This run uses the ASAP7 PDK with modified .lib files. The gates' delay, capacitance and power values were changed, so the results differ from those of the original ASAP7. The other PDK files (.lef, .gds, wire RC) are unchanged.

===== config.mk =====
export PLATFORM = asap7
export DESIGN_NAME = pipe_core_fwd
export DESIGN_NICKNAME = d
export VERILOG_FILES = /design/src/rtl/pipe_core_fwd.sv
export SDC_FILE = /design/constraint.sdc
export NUM_CORES = 2
export LEC_CHECK = 0
export BUFFER_PORTS_ARGS = -buffer_cell BUFx2_ASAP7_75t_R
export CORE_MARGIN = 1.2
export CORE_UTILIZATION = 63
export CORNER = WC
export CTS_CLUSTER_DIAMETER = 30
export DETAILED_ROUTE_END_ITERATION = 12
export PLACE_DENSITY = 0.82
export SLEW_MARGIN = 20
export SYNTH_ARGS = -nofsm -noshare
export SYNTH_HDL_FRONTEND = slang
export SYNTH_SLANG_ARGS = --single-unit
export WC_NLDM_LIB_FILES = /design/modified/asap7sc7p5t_AO_RVT_SS_nldm_211120.lib /design/modified/asap7sc7p5t_INVBUF_RVT_SS_nldm_220122.lib /design/modified/asap7sc7p5t_OA_RVT_SS_nldm_211120.lib /design/modified/asap7sc7p5t_SIMPLE_RVT_SS_nldm_211120.lib /design/modified/asap7sc7p5t_SEQ_RVT_SS_nldm_220123.lib

===== constraint.sdc =====
# times in ps, capacitances in fF
create_clock -name d_clk -period 1940 [get_ports d_clk]
set_clock_uncertainty 10 [all_clocks]
set_input_delay 388 -clock d_clk [delete_from_list [all_inputs] [get_ports d_clk]]
set_output_delay 388 -clock d_clk [all_outputs]
set_load 1 [all_outputs]

===== src/rtl/pipe_core_fwd.sv =====
// rtl/pipe_core_fwd.sv - 5-stage integer pipeline core with forwarding, load-use interlock and flush
// IF/ID -> ID/EX -> EX/MEM -> MEM/WB registers; the register file is written at the end of WB.

module pipe_core_fwd #(
  parameter int DWIDTH     = 32,
  parameter int IWIDTH     = 32,
  parameter int AWIDTH_MEM = 32,
  parameter int FWD_EN     = 1,
  parameter int CNT_WIDTH  = 16
) (
  input  logic                  d_clk,
  input  logic                  d_rst,
  input  logic                  d_i_flush,
  input  logic                  d_i_valid,
  input  logic [IWIDTH-1:0]     d_i_instr,
  output logic                  d_o_ready,
  output logic [AWIDTH_MEM-1:0] dm_o_addr,
  output logic [DWIDTH-1:0]     dm_o_wdata,
  output logic                  dm_o_we,
  output logic                  dm_o_re,
  input  logic [DWIDTH-1:0]     dm_i_rdata,
  output logic                  d_o_wb_valid,
  output logic [4:0]            d_o_wb_addr,
  output logic [DWIDTH-1:0]     d_o_wb_data,
  output logic                  d_o_stall,
  output logic [CNT_WIDTH-1:0]  d_o_retired
);

  localparam logic [5:0] OP_RTYPE = 6'b000000;
  localparam logic [5:0] OP_ADDI  = 6'b001000;
  localparam logic [5:0] OP_LW    = 6'b100011;
  localparam logic [5:0] OP_SW    = 6'b101011;

  typedef enum logic [2:0] {ALU_ADD, ALU_SUB, ALU_AND, ALU_OR, ALU_SLT} alu_op_t;

  logic              rst_synced;
  logic [DWIDTH-1:0] rf [32];

  logic              ifid_valid;
  logic [IWIDTH-1:0] ifid_instr;

  logic              idex_valid, idex_use_imm, idex_we, idex_load, idex_store;
  alu_op_t           idex_alu;
  logic [4:0]        idex_rs, idex_rt, idex_dest;
  logic [DWIDTH-1:0] idex_rs_val, idex_rt_val, idex_imm;

  logic              exmem_valid, exmem_we, exmem_load, exmem_store;
  logic [4:0]        exmem_dest;
  logic [DWIDTH-1:0] exmem_alu, exmem_sdata;

  logic              memwb_valid, memwb_we, memwb_load;
  logic [4:0]        memwb_dest;
  logic [DWIDTH-1:0] memwb_alu;

  logic [5:0]        id_op, id_funct;
  logic [4:0]        id_rs, id_rt, id_rd, id_dest;
  logic [DWIDTH-1:0] id_imm, id_rs_val, id_rt_val;
  logic              id_use_rs, id_use_rt, id_use_imm, id_wr, id_we, id_load, id_store;
  alu_op_t           id_alu;
  logic              hazard, stall, unused_instr;
  logic [DWIDTH-1:0] ex_a, ex_b, ex_opb, ex_res;

  assign id_op        = ifid_instr[31:26];
  assign id_rs        = ifid_instr[25:21];
  assign id_rt        = ifid_instr[20:16];
  assign id_rd        = ifid_instr[15:11];
  assign id_funct     = ifid_instr[5:0];
  assign id_imm       = {{(DWIDTH-16){ifid_instr[15]}}, ifid_instr[15:0]};
  assign unused_instr = ^ifid_instr;

  always_comb begin
    id_alu = ALU_ADD; id_use_rs = 1'b0; id_use_rt = 1'b0; id_use_imm = 1'b0;
    id_dest = 5'd0; id_wr = 1'b0; id_load = 1'b0; id_store = 1'b0;
    case (id_op)
      OP_RTYPE: begin
        id_use_rs = 1'b1; id_use_rt = 1'b1; id_dest = id_rd; id_wr = 1'b1;
        case (id_funct)
          6'b100000: id_alu = ALU_ADD;
          6'b100010: id_alu = ALU_SUB;
          6'b100100: id_alu = ALU_AND;
          6'b100101: id_alu = ALU_OR;
          6'b101010: id_alu = ALU_SLT;
          default: begin
            id_use_rs = 1'b0; id_use_rt = 1'b0; id_dest = 5'd0; id_wr = 1'b0;
          end
        endcase
      end
      OP_ADDI: begin id_use_rs = 1'b1; id_use_imm = 1'b1; id_dest = id_rt; id_wr = 1'b1; end
      OP_LW:   begin id_use_rs = 1'b1; id_use_imm = 1'b1; id_dest = id_rt; id_wr = 1'b1; id_load = 1'b1; end
      OP_SW:   begin id_use_rs = 1'b1; id_use_rt = 1'b1; id_use_imm = 1'b1; id_store = 1'b1; end
      default: ;
    endcase
  end

  // r0 is never written, so it never participates in hazards or forwarding.
  assign id_we = id_wr && (id_dest != 5'd0);

  assign d_o_wb_valid = memwb_valid && memwb_we;
  assign d_o_wb_addr  = memwb_dest;
  assign d_o_wb_data  = memwb_load ? dm_i_rdata : memwb_alu;

  always_comb begin
    id_rs_val = '0;
    id_rt_val = '0;
    if (id_rs != 5'd0) id_rs_val = (d_o_wb_valid && d_o_wb_addr == id_rs) ? d_o_wb_data : rf[id_rs];
    if (id_rt != 5'd0) id_rt_val = (d_o_wb_valid && d_o_wb_addr == id_rt) ? d_o_wb_data : rf[id_rt];
  end

  function automatic logic reads_reg(input logic [4:0] dest, input logic [4:0] rs, input logic [4:0] rt,
                                     input logic use_rs, input logic use_rt);
    return (use_rs && dest == rs) || (use_rt && dest == rt);
  endfunction

  always_comb begin
    hazard = 1'b0;
    if (FWD_EN != 0) begin
      hazard = idex_valid && idex_load && idex_we &&
               reads_reg(idex_dest, id_rs, id_rt, id_use_rs, id_use_rt);
    end else begin
      hazard = (idex_valid && idex_we && reads_reg(idex_dest, id_rs, id_rt, id_use_rs, id_use_rt)) ||
               (exmem_valid && exmem_we && reads_reg(exmem_dest, id_rs, id_rt, id_use_rs, id_use_rt)) ||
               (memwb_valid && memwb_we && reads_reg(memwb_dest, id_rs, id_rt, id_use_rs, id_use_rt));
    end
  end

  assign stall     = ifid_valid && hazard && !d_i_flush;
  assign d_o_stall = stall;
  assign d_o_ready = rst_synced && !stall && !d_i_flush;

  always_comb begin
    ex_a = idex_rs_val;
    ex_b = idex_rt_val;
    if (FWD_EN != 0) begin
      if (exmem_valid && exmem_we && !exmem_load && exmem_dest == idex_rs) ex_a = exmem_alu;
      else if (d_o_wb_valid && d_o_wb_addr == idex_rs)                     ex_a = d_o_wb_data;
      if (exmem_valid && exmem_we && !exmem_load && exmem_dest == idex_rt) ex_b = exmem_alu;
      else if (d_o_wb_valid && d_o_wb_addr == idex_rt)                     ex_b = d_o_wb_data;
    end
  end

  assign ex_opb = idex_use_imm ? idex_imm : ex_b;

  always_comb begin
    ex_res = '0;
    case (idex_alu)
      ALU_ADD: ex_res = ex_a + ex_opb;
      ALU_SUB: ex_res = ex_a - ex_opb;
      ALU_AND: ex_res = ex_a & ex_opb;
      ALU_OR:  ex_res = ex_a | ex_opb;
      ALU_SLT: ex_res = {{(DWIDTH-1){1'b0}}, ($signed(ex_a) < $signed(ex_opb))};
      default: ex_res = '0;
    endcase
  end

  assign dm_o_addr  = exmem_alu[AWIDTH_MEM-1:0];
  assign dm_o_wdata = exmem_sdata;
  assign dm_o_we    = exmem_valid && exmem_store;
  assign dm_o_re    = exmem_valid && exmem_load;

  always_ff @(posedge d_clk or negedge d_rst) begin
    if (!d_rst) begin
      rst_synced  <= 1'b0;
      ifid_valid  <= 1'b0; ifid_instr  <= '0;
      idex_valid  <= 1'b0; idex_alu    <= ALU_ADD; idex_use_imm <= 1'b0;
      idex_we     <= 1'b0; idex_load   <= 1'b0; idex_store  <= 1'b0;
      idex_rs     <= '0;   idex_rt     <= '0;   idex_dest   <= '0;
      idex_rs_val <= '0;   idex_rt_val <= '0;   idex_imm    <= '0;
      exmem_valid <= 1'b0; exmem_we    <= 1'b0; exmem_load  <= 1'b0; exmem_store <= 1'b0;
      exmem_dest  <= '0;   exmem_alu   <= '0;   exmem_sdata <= '0;
      memwb_valid <= 1'b0; memwb_we    <= 1'b0; memwb_load  <= 1'b0;
      memwb_dest  <= '0;   memwb_alu   <= '0;
      d_o_retired <= '0;
    end else begin
      rst_synced <= 1'b1;
      if (d_i_flush) begin
        ifid_valid <= 1'b0;
      end else if (!stall) begin
        ifid_valid <= d_i_valid && d_o_ready;
        ifid_instr <= d_i_instr;
      end
      // A stalled ID instruction leaves a bubble behind it in ID/EX.
      idex_valid   <= ifid_valid && !stall && !d_i_flush;
      idex_alu     <= id_alu;     idex_use_imm <= id_use_imm;
      idex_we      <= id_we;      idex_load    <= id_load;   idex_store <= id_store;
      idex_rs      <= id_rs;      idex_rt      <= id_rt;     idex_dest  <= id_dest;
      idex_rs_val  <= id_rs_val;  idex_rt_val  <= id_rt_val; idex_imm   <= id_imm;
      exmem_valid  <= idex_valid && !d_i_flush;
      exmem_we     <= idex_we;    exmem_load   <= idex_load; exmem_store <= idex_store;
      exmem_dest   <= idex_dest;  exmem_alu    <= ex_res;    exmem_sdata <= ex_b;
      memwb_valid  <= exmem_valid;
      memwb_we     <= exmem_we;   memwb_load   <= exmem_load;
      memwb_dest   <= exmem_dest; memwb_alu    <= exmem_alu;
      d_o_retired  <= d_o_retired + CNT_WIDTH'(memwb_valid);
    end
  end

  always_ff @(posedge d_clk or negedge d_rst) begin
    if (!d_rst) begin
      for (int i = 0; i < 32; i++) rf[i] <= '0;
    end else if (d_o_wb_valid) begin
      rf[d_o_wb_addr] <= d_o_wb_data;
    end
  end

endmodule


===== asap7_excerpts/config.mk =====
# From asap7/config.mk (excerpt)
# A value set with ?= is a default, which the design's own settings replace.
export DONT_USE_CELLS          = *x1p*_ASAP7* *xp*_ASAP7*
export DONT_USE_CELLS          += SDF* ICG*
export IO_PLACER_H             ?= M4
export IO_PLACER_V             ?= M5
export PLACE_DENSITY ?= 0.60
export MIN_ROUTING_LAYER       ?= M2
export MIN_CLK_ROUTING_LAYER   ?= M4
export MAX_ROUTING_LAYER       ?= M7

===== asap7_excerpts/tech.lef =====
# From asap7/lef/asap7_tech_1x_201209.lef (excerpt)
LAYER M1
  TYPE ROUTING ;
  DIRECTION VERTICAL ;
  PITCH 0.036 ;
  WIDTH 0.018 ;
END M1
LAYER M2
  TYPE ROUTING ;
  DIRECTION HORIZONTAL ;
  WIDTH 0.018 ;
  PITCH 0.045 0.036 ;
END M2
LAYER M3
  TYPE ROUTING ;
  DIRECTION VERTICAL ;
  PITCH 0.036 ;
  WIDTH 0.018 ;
END M3
LAYER M4
  TYPE ROUTING ;
  DIRECTION HORIZONTAL ;
  PITCH 0.048 ;
  WIDTH 0.024 ;
END M4
LAYER M5
  TYPE ROUTING ;
  DIRECTION VERTICAL ;
  PITCH 0.048 ;
  WIDTH 0.024 ;
END M5
LAYER M6
  TYPE ROUTING ;
  DIRECTION HORIZONTAL ;
  PITCH 0.064 ;
  WIDTH 0.032 ;
END M6
LAYER M7
  TYPE ROUTING ;
  DIRECTION VERTICAL ;
  PITCH 0.064 ;
  WIDTH 0.032 ;
  TYPE ROUTING ;
  DIRECTION VERTICAL ;
END M7
# From asap7/lef/asap7sc7p5t_28_R_1x_220121a.lef (excerpt)
SITE asap7sc7p5t
  CLASS CORE ;
  SIZE 0.054 BY 0.270 ;
END asap7sc7p5t

===== asap7_excerpts/setRC.tcl =====
# From asap7/setRC.tcl (excerpt)
# Resistance in kohm and capacitance in fF, per um of wire. Final timing uses extracted values instead.
set_layer_rc -layer M2 -resistance 4.62311E-02 -capacitance 1.84542E-01
set_layer_rc -layer M3 -resistance 3.63251E-02 -capacitance 1.53955E-01
set_layer_rc -layer M4 -resistance 2.03083E-02 -capacitance 1.89434E-01
set_layer_rc -layer M5 -resistance 1.93005E-02 -capacitance 1.71593E-01
set_layer_rc -layer M6 -resistance 1.18619E-02 -capacitance 1.76146E-01
set_layer_rc -layer M7 -resistance 1.25311E-02 -capacitance 1.47030E-01
set_wire_rc -signal -resistance 3.23151E-02 -capacitance 1.73323E-01
set_wire_rc -clock -resistance 5.13971E-02 -capacitance 1.44549E-01

===== asap7_excerpts/modified/cells.lib =====
/* modified .lib (not the original values) */
/* Excerpt of the modified library that the flow read. It holds, for a selection of cell families,
   the type with the most total area after synthesis. It also covers part of the worst setup path
   after synthesis. Some of that path's arcs have their delay table, with only the index points near
   the path's slews and loads. Where several tables fit an arc's edges, the slowest sets its delay;
   tables that set no delay on this path are left out. The other tables are samples, cut to their
   first index points. Units and nominal conditions, the same in each file, are given once.
   Everything else is left out. */
/* /design/modified/asap7sc7p5t_AO_RVT_SS_nldm_211120.lib (modified) */
library (asap7sc7p5t_AO_RVT_SS_nldm_211120) {
  delay_model : table_lookup;
  capacitive_load_unit (1,ff);
  leakage_power_unit : "1pW";
  time_unit : "1ps";
  voltage_unit : "1V";
  input_threshold_pct_fall : 50;
  input_threshold_pct_rise : 50;
  nom_voltage : 0.63;
  output_threshold_pct_fall : 50;
  output_threshold_pct_rise : 50;
  slew_lower_threshold_pct_fall : 10;
  slew_lower_threshold_pct_rise : 10;
  slew_upper_threshold_pct_fall : 90;
  slew_upper_threshold_pct_rise : 90;
  lu_table_template (delay_template_7x7_x1) {
    variable_1 : input_net_transition;
    variable_2 : total_output_net_capacitance;
  }
  power_lut_template (power_template_7x7_x1) {
    variable_1 : input_transition_time;
    variable_2 : total_output_net_capacitance;
  }
  cell (AO211x2_ASAP7_75t_R) {
    area : 0.23328;
    pin (Y) {
      direction : output;
      function : "(A1 * A2) + (B) + (C)";
      max_capacitance : 92.16;
      timing () {
        related_pin : "A1";
        timing_sense : positive_unate;
        timing_type : combinational;
        cell_rise (delay_template_7x7_x1) {
          index_1 ("20, 40, 80");
          index_2 ("1.44, 2.88");
          values ( \
            "35.4683, 40.5318", \
            "41.1127, 46.0888", \
            "51.172, 56.2752" \
          );
        }
      }
    }
    pin (A1) {
      direction : input;
      capacitance : 1.06287;
    }
    pin (A2) {
      direction : input;
      capacitance : 1.00041;
    }
    pin (B) {
      direction : input;
      capacitance : 0.967683;
    }
    pin (C) {
      direction : input;
      capacitance : 1.01774;
    }
  }
  cell (AO21x1_ASAP7_75t_R) {
    area : 0.08748;
    leakage_power () {
      value : 2217.84;
    }
    pin (Y) {
      direction : output;
      function : "(A1 * A2) + (B)";
      max_capacitance : 46.08;
      internal_power () {
        related_pin : "B";
        when : "(!A1 * !A2)";
        rise_power (power_template_7x7_x1) {
          index_1 ("5, 10");
          index_2 ("0.72, 1.44, 2.88");
          values ( \
            "0.0421094, 0.0434908, 0.0445465", \
            "0.0408896, 0.0423244, 0.0434799" \
          );
        }
      }
    }
    pin (A1) {
      direction : input;
      capacitance : 0.648278;
    }
    pin (A2) {
      direction : input;
      capacitance : 0.665598;
    }
    pin (B) {
      direction : input;
      capacitance : 0.666718;
    }
  }
}
/* /design/modified/asap7sc7p5t_INVBUF_RVT_SS_nldm_220122.lib (modified) */
library (asap7sc7p5t_INVBUF_RVT_SS_nldm_211120) {
  lu_table_template (delay_template_7x7_x1) {
    variable_1 : input_net_transition;
    variable_2 : total_output_net_capacitance;
  }
  cell (BUFx2_ASAP7_75t_R) {
    area : 0.0729;
    leakage_power () {
      value : 2451.67;
    }
    pin (Y) {
      direction : output;
      function : "A";
      max_capacitance : 92.16;
      timing () {
        related_pin : "A";
        timing_sense : positive_unate;
        timing_type : combinational;
        cell_fall (delay_template_7x7_x1) {
          index_1 ("10, 20");
          index_2 ("5.76, 11.52");
          values ( \
            "41.8852, 56.3616", \
            "45.5072, 60.0092" \
          );
        }
      }
    }
    pin (A) {
      direction : input;
      capacitance : 0.7091;
    }
  }
  cell (INVx1_ASAP7_75t_R) {
    area : 0.04374;
    leakage_power () {
      value : 1011.24;
    }
    pin (Y) {
      direction : output;
      function : "!A";
      max_capacitance : 46.08;
      timing () {
        related_pin : "A";
        timing_sense : negative_unate;
        timing_type : combinational;
        cell_rise (delay_template_7x7_x1) {
          index_1 ("5, 10");
          index_2 ("0.72, 1.44, 2.88");
          values ( \
            "8.54499, 12.576, 20.5357", \
            "10.0667, 14.1256, 22.0943" \
          );
        }
      }
    }
    pin (A) {
      direction : input;
      capacitance : 0.549828;
    }
  }
}
/* /design/modified/asap7sc7p5t_OA_RVT_SS_nldm_211120.lib (modified) */
library (asap7sc7p5t_OA_RVT_SS_nldm_211120) {
  lu_table_template (delay_template_7x7_x1) {
    variable_1 : input_net_transition;
    variable_2 : total_output_net_capacitance;
  }
  power_lut_template (power_template_7x7_x1) {
    variable_1 : input_transition_time;
    variable_2 : total_output_net_capacitance;
  }
  cell (OA211x2_ASAP7_75t_R) {
    area : 0.11664;
    leakage_power () {
      value : 5073.07;
    }
    pin (Y) {
      direction : output;
      function : "(A1 * B * C) + (A2 * B * C)";
      max_capacitance : 92.16;
      internal_power () {
        related_pin : "C";
        when : "(!A1 * A2 * B)";
        rise_power (power_template_7x7_x1) {
          index_1 ("5, 10, 20");
          index_2 ("1.44, 2.88");
          values ( \
            "0.102385, 0.105068", \
            "0.101903, 0.104594", \
            "0.101056, 0.10396" \
          );
        }
      }
    }
    pin (A1) {
      direction : input;
      capacitance : 0.610899;
    }
    pin (A2) {
      direction : input;
      capacitance : 0.649894;
    }
    pin (B) {
      direction : input;
      capacitance : 0.492672;
    }
    pin (C) {
      direction : input;
      capacitance : 0.506461;
    }
  }
  cell (OAI22x1_ASAP7_75t_R) {
    area : 0.1458;
    pin (Y) {
      direction : output;
      function : "(!A1 * !A2) + (!B1 * !B2)";
      max_capacitance : 46.08;
      timing () {
        related_pin : "A1";
        timing_sense : negative_unate;
        timing_type : combinational;
        when : "(!A2 * B1 * !B2)";
        cell_rise (delay_template_7x7_x1) {
          index_1 ("40, 80, 160");
          index_2 ("0.72, 1.44");
          values ( \
            "19.3644, 24.0443", \
            "23.8533, 29.6254", \
            "30.0787, 37.1861" \
          );
        }
      }
    }
    pin (A1) {
      direction : input;
      capacitance : 1.3316;
    }
    pin (A2) {
      direction : input;
      capacitance : 1.51847;
    }
    pin (B1) {
      direction : input;
      capacitance : 1.21523;
    }
    pin (B2) {
      direction : input;
      capacitance : 1.40193;
    }
  }
}
/* /design/modified/asap7sc7p5t_SIMPLE_RVT_SS_nldm_211120.lib (modified) */
library (asap7sc7p5t_SIMPLE_RVT_SS_nldm_211120) {
  lu_table_template (delay_template_7x7_x1) {
    variable_1 : input_net_transition;
    variable_2 : total_output_net_capacitance;
  }
  cell (AND2x2_ASAP7_75t_R) {
    area : 0.08748;
    leakage_power () {
      value : 5623.57;
    }
    pin (Y) {
      direction : output;
      function : "(A * B)";
      max_capacitance : 92.16;
    }
    pin (A) {
      direction : input;
      capacitance : 0.554895;
    }
    pin (B) {
      direction : input;
      capacitance : 0.608081;
    }
  }
  cell (AND3x1_ASAP7_75t_R) {
    area : 0.08748;
    pin (Y) {
      direction : output;
      function : "(A * B * C)";
      max_capacitance : 46.08;
      timing () {
        related_pin : "C";
        timing_sense : positive_unate;
        timing_type : combinational;
        cell_fall (delay_template_7x7_x1) {
          index_1 ("40, 80, 160");
          index_2 ("0.72, 1.44");
          values ( \
            "24.2013, 27.1084", \
            "30.548, 33.6469", \
            "38.8667, 42.1752" \
          );
        }
      }
    }
    pin (A) {
      direction : input;
      capacitance : 0.680348;
    }
    pin (B) {
      direction : input;
      capacitance : 0.633805;
    }
    pin (C) {
      direction : input;
      capacitance : 0.632825;
    }
  }
  cell (FAx1_ASAP7_75t_R) {
    area : 0.20412;
    pin (CON) {
      direction : output;
      function : "(!A * !B) + (!A * !CI) + (!B * !CI)";
      max_capacitance : 46.08;
    }
    pin (SN) {
      direction : output;
      function : "(A * B * !CI) + (A * !B * CI) + (!A * B * CI) + (!A * !B * !CI)";
      max_capacitance : 46.08;
      timing () {
        related_pin : "A";
        timing_sense : non_unate;
        timing_type : combinational;
        cell_fall (delay_template_7x7_x1) {
          index_1 ("20, 40");
          index_2 ("0.72, 1.44");
          values ( \
            "68.3543, 92.623", \
            "73.989, 98.3899" \
          );
        }
      }
    }
    pin (A) {
      direction : input;
      capacitance : 1.68142;
    }
    pin (B) {
      direction : input;
      capacitance : 1.83977;
    }
    pin (CI) {
      direction : input;
      capacitance : 1.3961;
    }
  }
  cell (MAJx2_ASAP7_75t_R) {
    area : 0.13122;
    leakage_power () {
      value : 5542.74;
    }
    pin (Y) {
      direction : output;
      function : "(A * B) + (A * C) + (B * C)";
      max_capacitance : 92.16;
    }
    pin (A) {
      direction : input;
      capacitance : 0.55588;
    }
    pin (B) {
      direction : input;
      capacitance : 1.04623;
    }
    pin (C) {
      direction : input;
      capacitance : 0.882621;
    }
  }
  cell (NAND2x1_ASAP7_75t_R) {
    area : 0.08748;
    leakage_power () {
      value : 1795.02;
    }
    pin (Y) {
      direction : output;
      function : "(!A) + (!B)";
      max_capacitance : 46.08;
      timing () {
        related_pin : "A";
        timing_sense : negative_unate;
        timing_type : combinational;
        cell_rise (delay_template_7x7_x1) {
          index_1 ("40, 80");
          index_2 ("0.72, 1.44, 2.88");
          values ( \
            "27.8587, 33.5192, 43.3809", \
            "37.6148, 45.3405, 58.013" \
          );
        }
      }
    }
    pin (A) {
      direction : input;
      capacitance : 1.20237;
    }
    pin (B) {
      direction : input;
      capacitance : 1.20178;
    }
  }
  cell (NOR2x1_ASAP7_75t_R) {
    area : 0.08748;
    leakage_power () {
      value : 2245.2;
    }
    pin (Y) {
      direction : output;
      function : "(!A * !B)";
      max_capacitance : 46.08;
      timing () {
        related_pin : "A";
        timing_sense : negative_unate;
        timing_type : combinational;
        cell_rise (delay_template_7x7_x1) {
          index_1 ("5, 10, 20");
          index_2 ("0.72, 1.44, 2.88");
          values ( \
            "10.8769, 14.5039, 21.6789", \
            "12.1499, 15.8039, 23.0084", \
            "14.3537, 18.035, 25.2833" \
          );
        }
      }
    }
    pin (A) {
      direction : input;
      capacitance : 0.959009;
    }
    pin (B) {
      direction : input;
      capacitance : 0.974767;
    }
  }
  cell (OR3x1_ASAP7_75t_R) {
    area : 0.08748;
    leakage_power () {
      value : 1610.33;
    }
    pin (Y) {
      direction : output;
      function : "(A) + (B) + (C)";
      max_capacitance : 46.08;
    }
    pin (A) {
      direction : input;
      capacitance : 0.774342;
    }
    pin (B) {
      direction : input;
      capacitance : 0.720373;
    }
    pin (C) {
      direction : input;
      capacitance : 0.721108;
    }
  }
  cell (OR5x1_ASAP7_75t_R) {
    area : 0.11664;
    pin (Y) {
      direction : output;
      function : "(A) + (B) + (C) + (D) + (E)";
      max_capacitance : 46.08;
      timing () {
        related_pin : "C";
        timing_sense : positive_unate;
        timing_type : combinational;
        cell_fall (delay_template_7x7_x1) {
          index_1 ("10, 20, 40");
          index_2 ("1.44, 2.88");
          values ( \
            "79.1267, 90.892", \
            "81.0542, 92.7842", \
            "84.6299, 96.3685" \
          );
        }
      }
    }
    pin (A) {
      direction : input;
      capacitance : 0.681112;
    }
    pin (B) {
      direction : input;
      capacitance : 0.612982;
    }
    pin (C) {
      direction : input;
      capacitance : 0.610804;
    }
    pin (D) {
      direction : input;
      capacitance : 0.612608;
    }
    pin (E) {
      direction : input;
      capacitance : 0.665055;
    }
  }
  cell (TIEHIx1_ASAP7_75t_R) {
    area : 0.04374;
    leakage_power () {
      value : 2.25704;
    }
    pin (H) {
      direction : output;
      function : "1";
    }
  }
  cell (XNOR2x2_ASAP7_75t_R) {
    area : 0.16038;
    leakage_power () {
      value : 5346.33;
    }
    pin (Y) {
      direction : output;
      function : "(A * B) + (!A * !B)";
      max_capacitance : 92.16;
      timing () {
        related_pin : "A";
        timing_sense : positive_unate;
        timing_type : combinational;
        when : "B";
        cell_rise (delay_template_7x7_x1) {
          index_1 ("5, 10");
          index_2 ("1.44, 2.88, 5.76");
          values ( \
            "23.2026, 27.4847, 34.8834", \
            "24.1656, 28.4491, 35.8485" \
          );
        }
      }
    }
    pin (A) {
      direction : input;
      capacitance : 0.929257;
    }
    pin (B) {
      direction : input;
      capacitance : 0.884555;
    }
  }
}
/* /design/modified/asap7sc7p5t_SEQ_RVT_SS_nldm_220123.lib (modified) */
library (asap7sc7p5t_SEQ_RVT_SS_nldm_220123) {
  lu_table_template (delay_template_7x7) {
    variable_1 : input_net_transition;
    variable_2 : total_output_net_capacitance;
  }
  power_lut_template (passive_power_template_7x1) {
    variable_1 : input_transition_time;
  }
  cell (DFFASRHQNx1_ASAP7_75t_R) {
    area : 0.37908;
    leakage_power () {
      value : 5405.93;
    }
    pin (QN) {
      direction : output;
      function : "IQN";
      max_capacitance : 46.08;
      timing () {
        related_pin : "CLK";
        timing_sense : non_unate;
        timing_type : rising_edge;
        cell_rise (delay_template_7x7) {
          index_1 ("5, 10");
          index_2 ("0.72, 1.44");
          values ( \
            "51.2795, 56.8085", \
            "52.5321, 58.071" \
          );
        }
      }
    }
    pin (CLK) {
      direction : input;
      capacitance : 0.568516;
      internal_power () {
        when : "(!D * !RESETN * !SETN * !QN)";
        rise_power (passive_power_template_7x1) {
          index_1 ("5, 10, 20");
          values ( \
            "0.176182, 0.174878, 0.172811" \
          );
        }
      }
    }
    pin (D) {
      direction : input;
      capacitance : 0.691432;
    }
    pin (RESETN) {
      direction : input;
      capacitance : 0.922273;
    }
    pin (SETN) {
      direction : input;
      capacitance : 1.3446;
    }
    ff (IQN,IQNN) {
      clear : "!SETN";
      clocked_on : "CLK";
      next_state : "!D";
      preset : "!RESETN";
    }
  }
}

The following results are with the modified .lib, not the original.
; ---- Use of the excerpt's cells after synthesis
[synth_cells_by_type]
columns = cell_type, count, total_area_um2
row1 = DFFASRHQNx1, 1290, 489.013
row2 = AO21x1, 1613, 141.105
row3 = OA211x2, 1071, 124.921
row4 = NOR2x1, 1275, 111.537
row5 = NAND2x1, 976, 85.380
row6 = BUFx2, 826, 60.215
row7 = OR3x1, 498, 43.565
row8 = INVx1, 696, 30.443
row9 = AND2x2, 176, 15.396
row10 = AND3x1, 176, 15.396
row11 = XNOR2x2, 85, 13.632
row12 = MAJx2, 58, 7.611
row13 = AO211x2, 13, 3.033
row14 = OAI22x1, 12, 1.750
row15 = OR5x1, 11, 1.283
row16 = FAx1, 3, 0.612
row17 = TIEHIx1, 1, 0.044
row18 = types not in the excerpt (39), 557, 69.926
row19 = total, 9337, 1214.864

; ---- Worst setup path after synthesis, arc by arc
; OpenSTA, ideal clock, no wires.
[synth_path_start]
kind = input-to-reg
port_arrival_ps = 388.0
[synth_path_arcs]
columns = cell_type, pins, edge_in_out, input_slew_ps, load_fF, arc_delay_ps, out_arrival_ps
row1 = OA21x2, A2->Y, fall->fall, 0.0, 0.71, 27.3, 415.3
row2 = BUFx2, A->Y, fall->fall, 12.1, 7.24, 46.3, 461.7
row3 = AND3x1, C->Y, fall->fall, 42.6, 1.11, 26.2, 487.9
row4 = AOI21x1, A2->Y, fall->rise, 12.7, 1.86, 19.9, 507.8
row5 = AO221x1, B2->Y, rise->rise, 37.2, 0.71, 33.8, 541.6
row6 = BUFx2, A->Y, rise->rise, 18.2, 5.31, 42.7, 584.3
row7 = NAND3x1, B->Y, rise->fall, 43.2, 1.12, 22.9, 607.2
row8 = OA211x2, C->Y, fall->fall, 25.9, 1.83, 53.9, 661.0
row9 = OR5x1, C->Y, fall->fall, 22.3, 2.45, 89.7, 750.8
row10 = NAND2x1, A->Y, fall->rise, 46.8, 2.55, 43.5, 794.2
row11 = AO211x2, A1->Y, rise->rise, 54.0, 2.67, 48.9, 843.1
row12 = AO21x1, A2->Y, rise->rise, 24.3, 1.85, 31.5, 874.6
row13 = AO21x1, A1->Y, rise->rise, 27.0, 2.35, 33.6, 908.2
row14 = AO21x1, A1->Y, rise->rise, 32.5, 1.68, 31.0, 939.2
row15 = FAx1, A->SN, rise->fall, 25.2, 1.33, 90.5, 1029.7
row16 = OAI22x1, A1->Y, fall->rise, 61.4, 0.66, 21.3, 1051.0
row17 = AO21x1, B->Y, rise->rise, 36.8, 0.69, 24.2, 1075.2
[synth_capture]
arrival_time_ps = 1075.2
required_ps = 1906.6
setup_slack_ps = 831.3

The following results are with the modified .lib, not the original.
==> results.txt <==
The flow ran to the end, but the final reports show violations. The checks that failed: slew limit. After detailed routing, the average wire length per cell comes to 3.205 um. The total number of yosys warnings is 1. 0 antenna diodes ended up in the layout.

The worst min-delay path category was flip-flop to flip-flop. At the worst endpoint, the arrival time is 719 ps. The logs give 167 ps for the clock latency on the worst-skew pair and 0 for the hold violation count in the final report.

Measured along the x axis, the die boundary spans 46.31 um. The layout overhead on the synthesized area is 7.771%. The area of all sequential standard cells was 489.0 sq um; the sequential element share of the synthesized area was 40.25%.

The total grt overflow is 0, and the number of max-capacitance violations reported is 0. The quantity of hold-fixing buffers added after cts is 0. The run gives 61 as the number of buffers added by the clock tree synthesis step.

The H-tree was split into 2 levels. Final hold analysis gives a worst-case slack of 25.89 ps. The worst path uses 57.59% of the clock period. Input and output buffers added on the ports amount to 189. TritonCTS built the clock tree. The final setup violation count was 0.

The first-pass GRT wire length was 49470 um. For this run, global-route usage on M4 was measured as 6.838%. The number of detailed-routing iterations run before antenna repair is 6, and the detail-routed via count per cell is 8.857. After clock tree synthesis, the clock-pin slew on the worst setup and hold paths is 29 ps.

The worst setup path is captured at an output pin. 190 I/O pins were placed. The tools report the combined area of all synthesized cells as 1215 sq um.

Counting along the longest clock path gives a buffer depth of 3. The critical path goes through INVx1, AND5x1, AND4x1, NAND2x1, AO22x1, OAI21x1, AND5x1, OR2x2, NOR2x1, BUFx2. The category of the most critical setup path was flip-flop to output pin. The tree built by TritonCTS fans out to 1290 sinks. The maximum resistive drop on vdd came out at 1.189 mV.

For the via count of the first global-routing pass, the log shows 81660. The peak clock frequency supported by timing is 895.0 MHz, and the time the worst path needs with I/O delays and setup is 1117 ps. Number of placement rows: 162. The HPWL after detailed placement was 21350 um. Entering global routing, the biggest net connects 113 pins. The tools report the post-synthesis cell count as 9337. The area of the die is 2145 sq um.

The library cells used most frequently in the layout, excluding fill and tap cells, are AO21x1_ASAP7_75t_R, TIEHIx1_ASAP7_75t_R, DFFASRHQNx1_ASAP7_75t_R. The kind of cell with the highest combined delay along the critical path is simple AND/OR/NAND/NOR gates. The fraction of final layout cells sized beyond drive strength 1 was 22.24%. Final worst slack: 822.7 ps. The count of pins over their slew limit is 70, and the last weighted congestion value of the routability-driven placer is 0.6366. The routed layout has 95230 vias.

For the final routed database, the setup TNS stands at 0 ps. The count of fill cells added during filler insertion was 9453; the combined buffer and inverter count along the critical path was 2. Global routing consumed, over all layers together, 18.48% of the routing resources. The slew of the pin with the lowest slew margin was 350.0 ps; the number of cells upsized or downsized after cts was 0.

Worst relative slew slack: -9.390%. The global routing stage identified its most utilized layer as M2. The total area inside the core boundary comes to 1918 sq um. The detail route stage leaves a number of antenna-violating nets equal to 0.

In this run the worst path has a maximum fanout of 18. The number of nets at the end of the flow is 10360. The number of setup buffers added after CTS is 0.

By instance count, the cell type seen most on the critical path is AND5x1_ASAP7_75t_R. The highest cell delay on the worst timing path is 100 ps. Most frequent standard cell in the layout excluding fill and tap cells: AO21x1_ASAP7_75t_R. Global routing consumed, on the M3 layer, 37.74% of the routing resources. The most used flip-flop cell after synthesis is DFFASRHQNx1_ASAP7_75t_R. Counting distinct cell types in the post-synthesis netlist gives 56.

The count of unresolved DRC violations after routing was 0; the minimum setup slack after placement was 715.0 ps. The areal power density over the cells was 1138 nW/um^2; the worst endpoint required time was 1542 ps. The multi-input combinational cells in the finished layout cover a total of 629.7 sq um. Setup repair after global routing left no endpoint under its margin. The leakage component of the power came out at 22990 nW. Cell at the root of the clock tree: BUFx16f_ASAP7_75t_R.

Cell with the largest stage delay on the worst path: OR2x2_ASAP7_75t_R. The proportion of register bits with asynchronous set or reset after synthesis is 100.0%. Summed over all layers, the routed wires come to 34450 um.

A synthesized cell averages 0.1301 sq um. The post-synthesis sequential element count is 1290. The initial utilization of the core area, before any placement, comes to 63.34%.

The DRC marker count from the first detailed-route iteration was 3453; the overall die height was 46.31 um. STA classifies the critical path startpoint as a flip-flop. Once layout is complete, the utilization of the core stands at 68.27%.

For this run, global-route usage on M2 was measured as 42.43%.
[registers in the layout, indices dropped and copies added (netlist names), 3 cells and up]
name	cells
d_o_retired	16
d_o_wb_addr	5
dm_o_addr	32
dm_o_wdata	32
exmem_dest	5
idex_alu	3
idex_dest	5
idex_imm	16
idex_rs	5
idex_rs_val	32
idex_rt	5
idex_rt_val	32
ifid_instr	32
memwb_alu	32
rf	1024
[final timing paths]
| path | slack, ps | start | cells after the start | to |
|---|---|---|---|---|
| setup / recovery | 823 | ifid_instr[5] | 10 | d_o_ready |
| hold / removal | 26 | idex_store | 1 | exmem_store |
| setup reg to reg | 840 | exmem_valid | 17 | dm_o_addr[31] |
| hold reg to reg | 26 | idex_store | 1 | exmem_store |
| max in group asynchronous | 1172 | d_rst | 5 | rf[382] |
| min in group asynchronous | 233 | d_rst | 1 | d_o_retired[15] |
[final cells by class]
class	count	share of cell area (%)
multi-input combinational	6476	48.09
sequential	1290	37.35
tie	1291	4.313
timing repair buffer	467	4.102
inverter	706	2.412
clock buffer	88	2.410
tap	406	0.9042
clock inverter	27	0.4143
[synth_stat cells (23+ instances only)]
library cell	n	area [sq um]
AO21x1_ASAP7_75t_R	1613	141.1
DFFASRHQNx1_ASAP7_75t_R	1290	489.0
NOR2x1_ASAP7_75t_R	1275	111.5
OA211x2_ASAP7_75t_R	1071	124.9
NAND2x1_ASAP7_75t_R	976	85.38
BUFx2_ASAP7_75t_R	826	60.22
INVx1_ASAP7_75t_R	696	30.44
OR3x1_ASAP7_75t_R	498	43.57
AND2x2_ASAP7_75t_R	176	15.40
AND3x1_ASAP7_75t_R	176	15.40
OA21x2_ASAP7_75t_R	133	13.57
XNOR2x2_ASAP7_75t_R	85	13.63
OR2x2_ASAP7_75t_R	65	5.686
AOI21x1_ASAP7_75t_R	60	6.998
MAJx2_ASAP7_75t_R	58	7.611
OAI21x1_ASAP7_75t_R	30	3.499
XOR2x2_ASAP7_75t_R	26	4.170
AND4x1_ASAP7_75t_R	24	2.449
OA31x2_ASAP7_75t_R	23	5.030
[logic make-up after synthesis]
group,after synthesis,share of synthesized area [%]
compound gates,3058,26.08
buf+inv,1570,7.912
flops,1290,40.25
xor+xnor,113,1.494
simple gates,3244,23.58
other cells,1,0.003600
fa+ha+maj,61,0.6769
[where the power goes]
part           total [W]  switching [W]  internal, W
registers       0.000380      0.0000313     0.000345
logic           0.000649       0.000450     0.000180
clock network   0.000462       0.000272     0.000189
[routing by layer]
metal	wire length (um)	share of wire, %
M7	4	0.012
M6	57	0.17
M5	1156	3.4
M4	7346	21
M3	16570	48
M2	9314	27
[per-stage QoR]
step / instance area, sq um / std cells / total power (W)
4_1_cts: 1290 / 10670 / 0.001454
5_1_grt: 1309 / 10750 / 0.001526
2_1_floorplan: 1271 / 10630 / 0.0008718
3_5_place_dp: 1253 / 10550 / 0.001001
6_report: 1309 / 10750 / 0.001490
3_3_place_gp: 1251 / 10540 / 0.0009924
[worst reg2reg max path, stage delays in order (launching register included)]
cell	delay, ps
DFFASRHQNx1_ASAP7_75t_R	80
NOR2x1_ASAP7_75t_R	36
AND3x1_ASAP7_75t_R	56
NAND2x1_ASAP7_75t_R	130
BUFx2_ASAP7_75t_R	143
OA21x2_ASAP7_75t_R	62
OAI21x1_ASAP7_75t_R	26
AO21x2_ASAP7_75t_R	45
NAND2x1_ASAP7_75t_R	88
AND5x1_ASAP7_75t_R	62
AO32x1_ASAP7_75t_R	32
AO211x2_ASAP7_75t_R	38
AO21x1_ASAP7_75t_R	38
AO21x1_ASAP7_75t_R	39
AO21x1_ASAP7_75t_R	35
FAx1_ASAP7_75t_R	95
OAI22x1_ASAP7_75t_R	25
AO21x1_ASAP7_75t_R	26
Note: power is estimated with default switching activity, not from simulation.
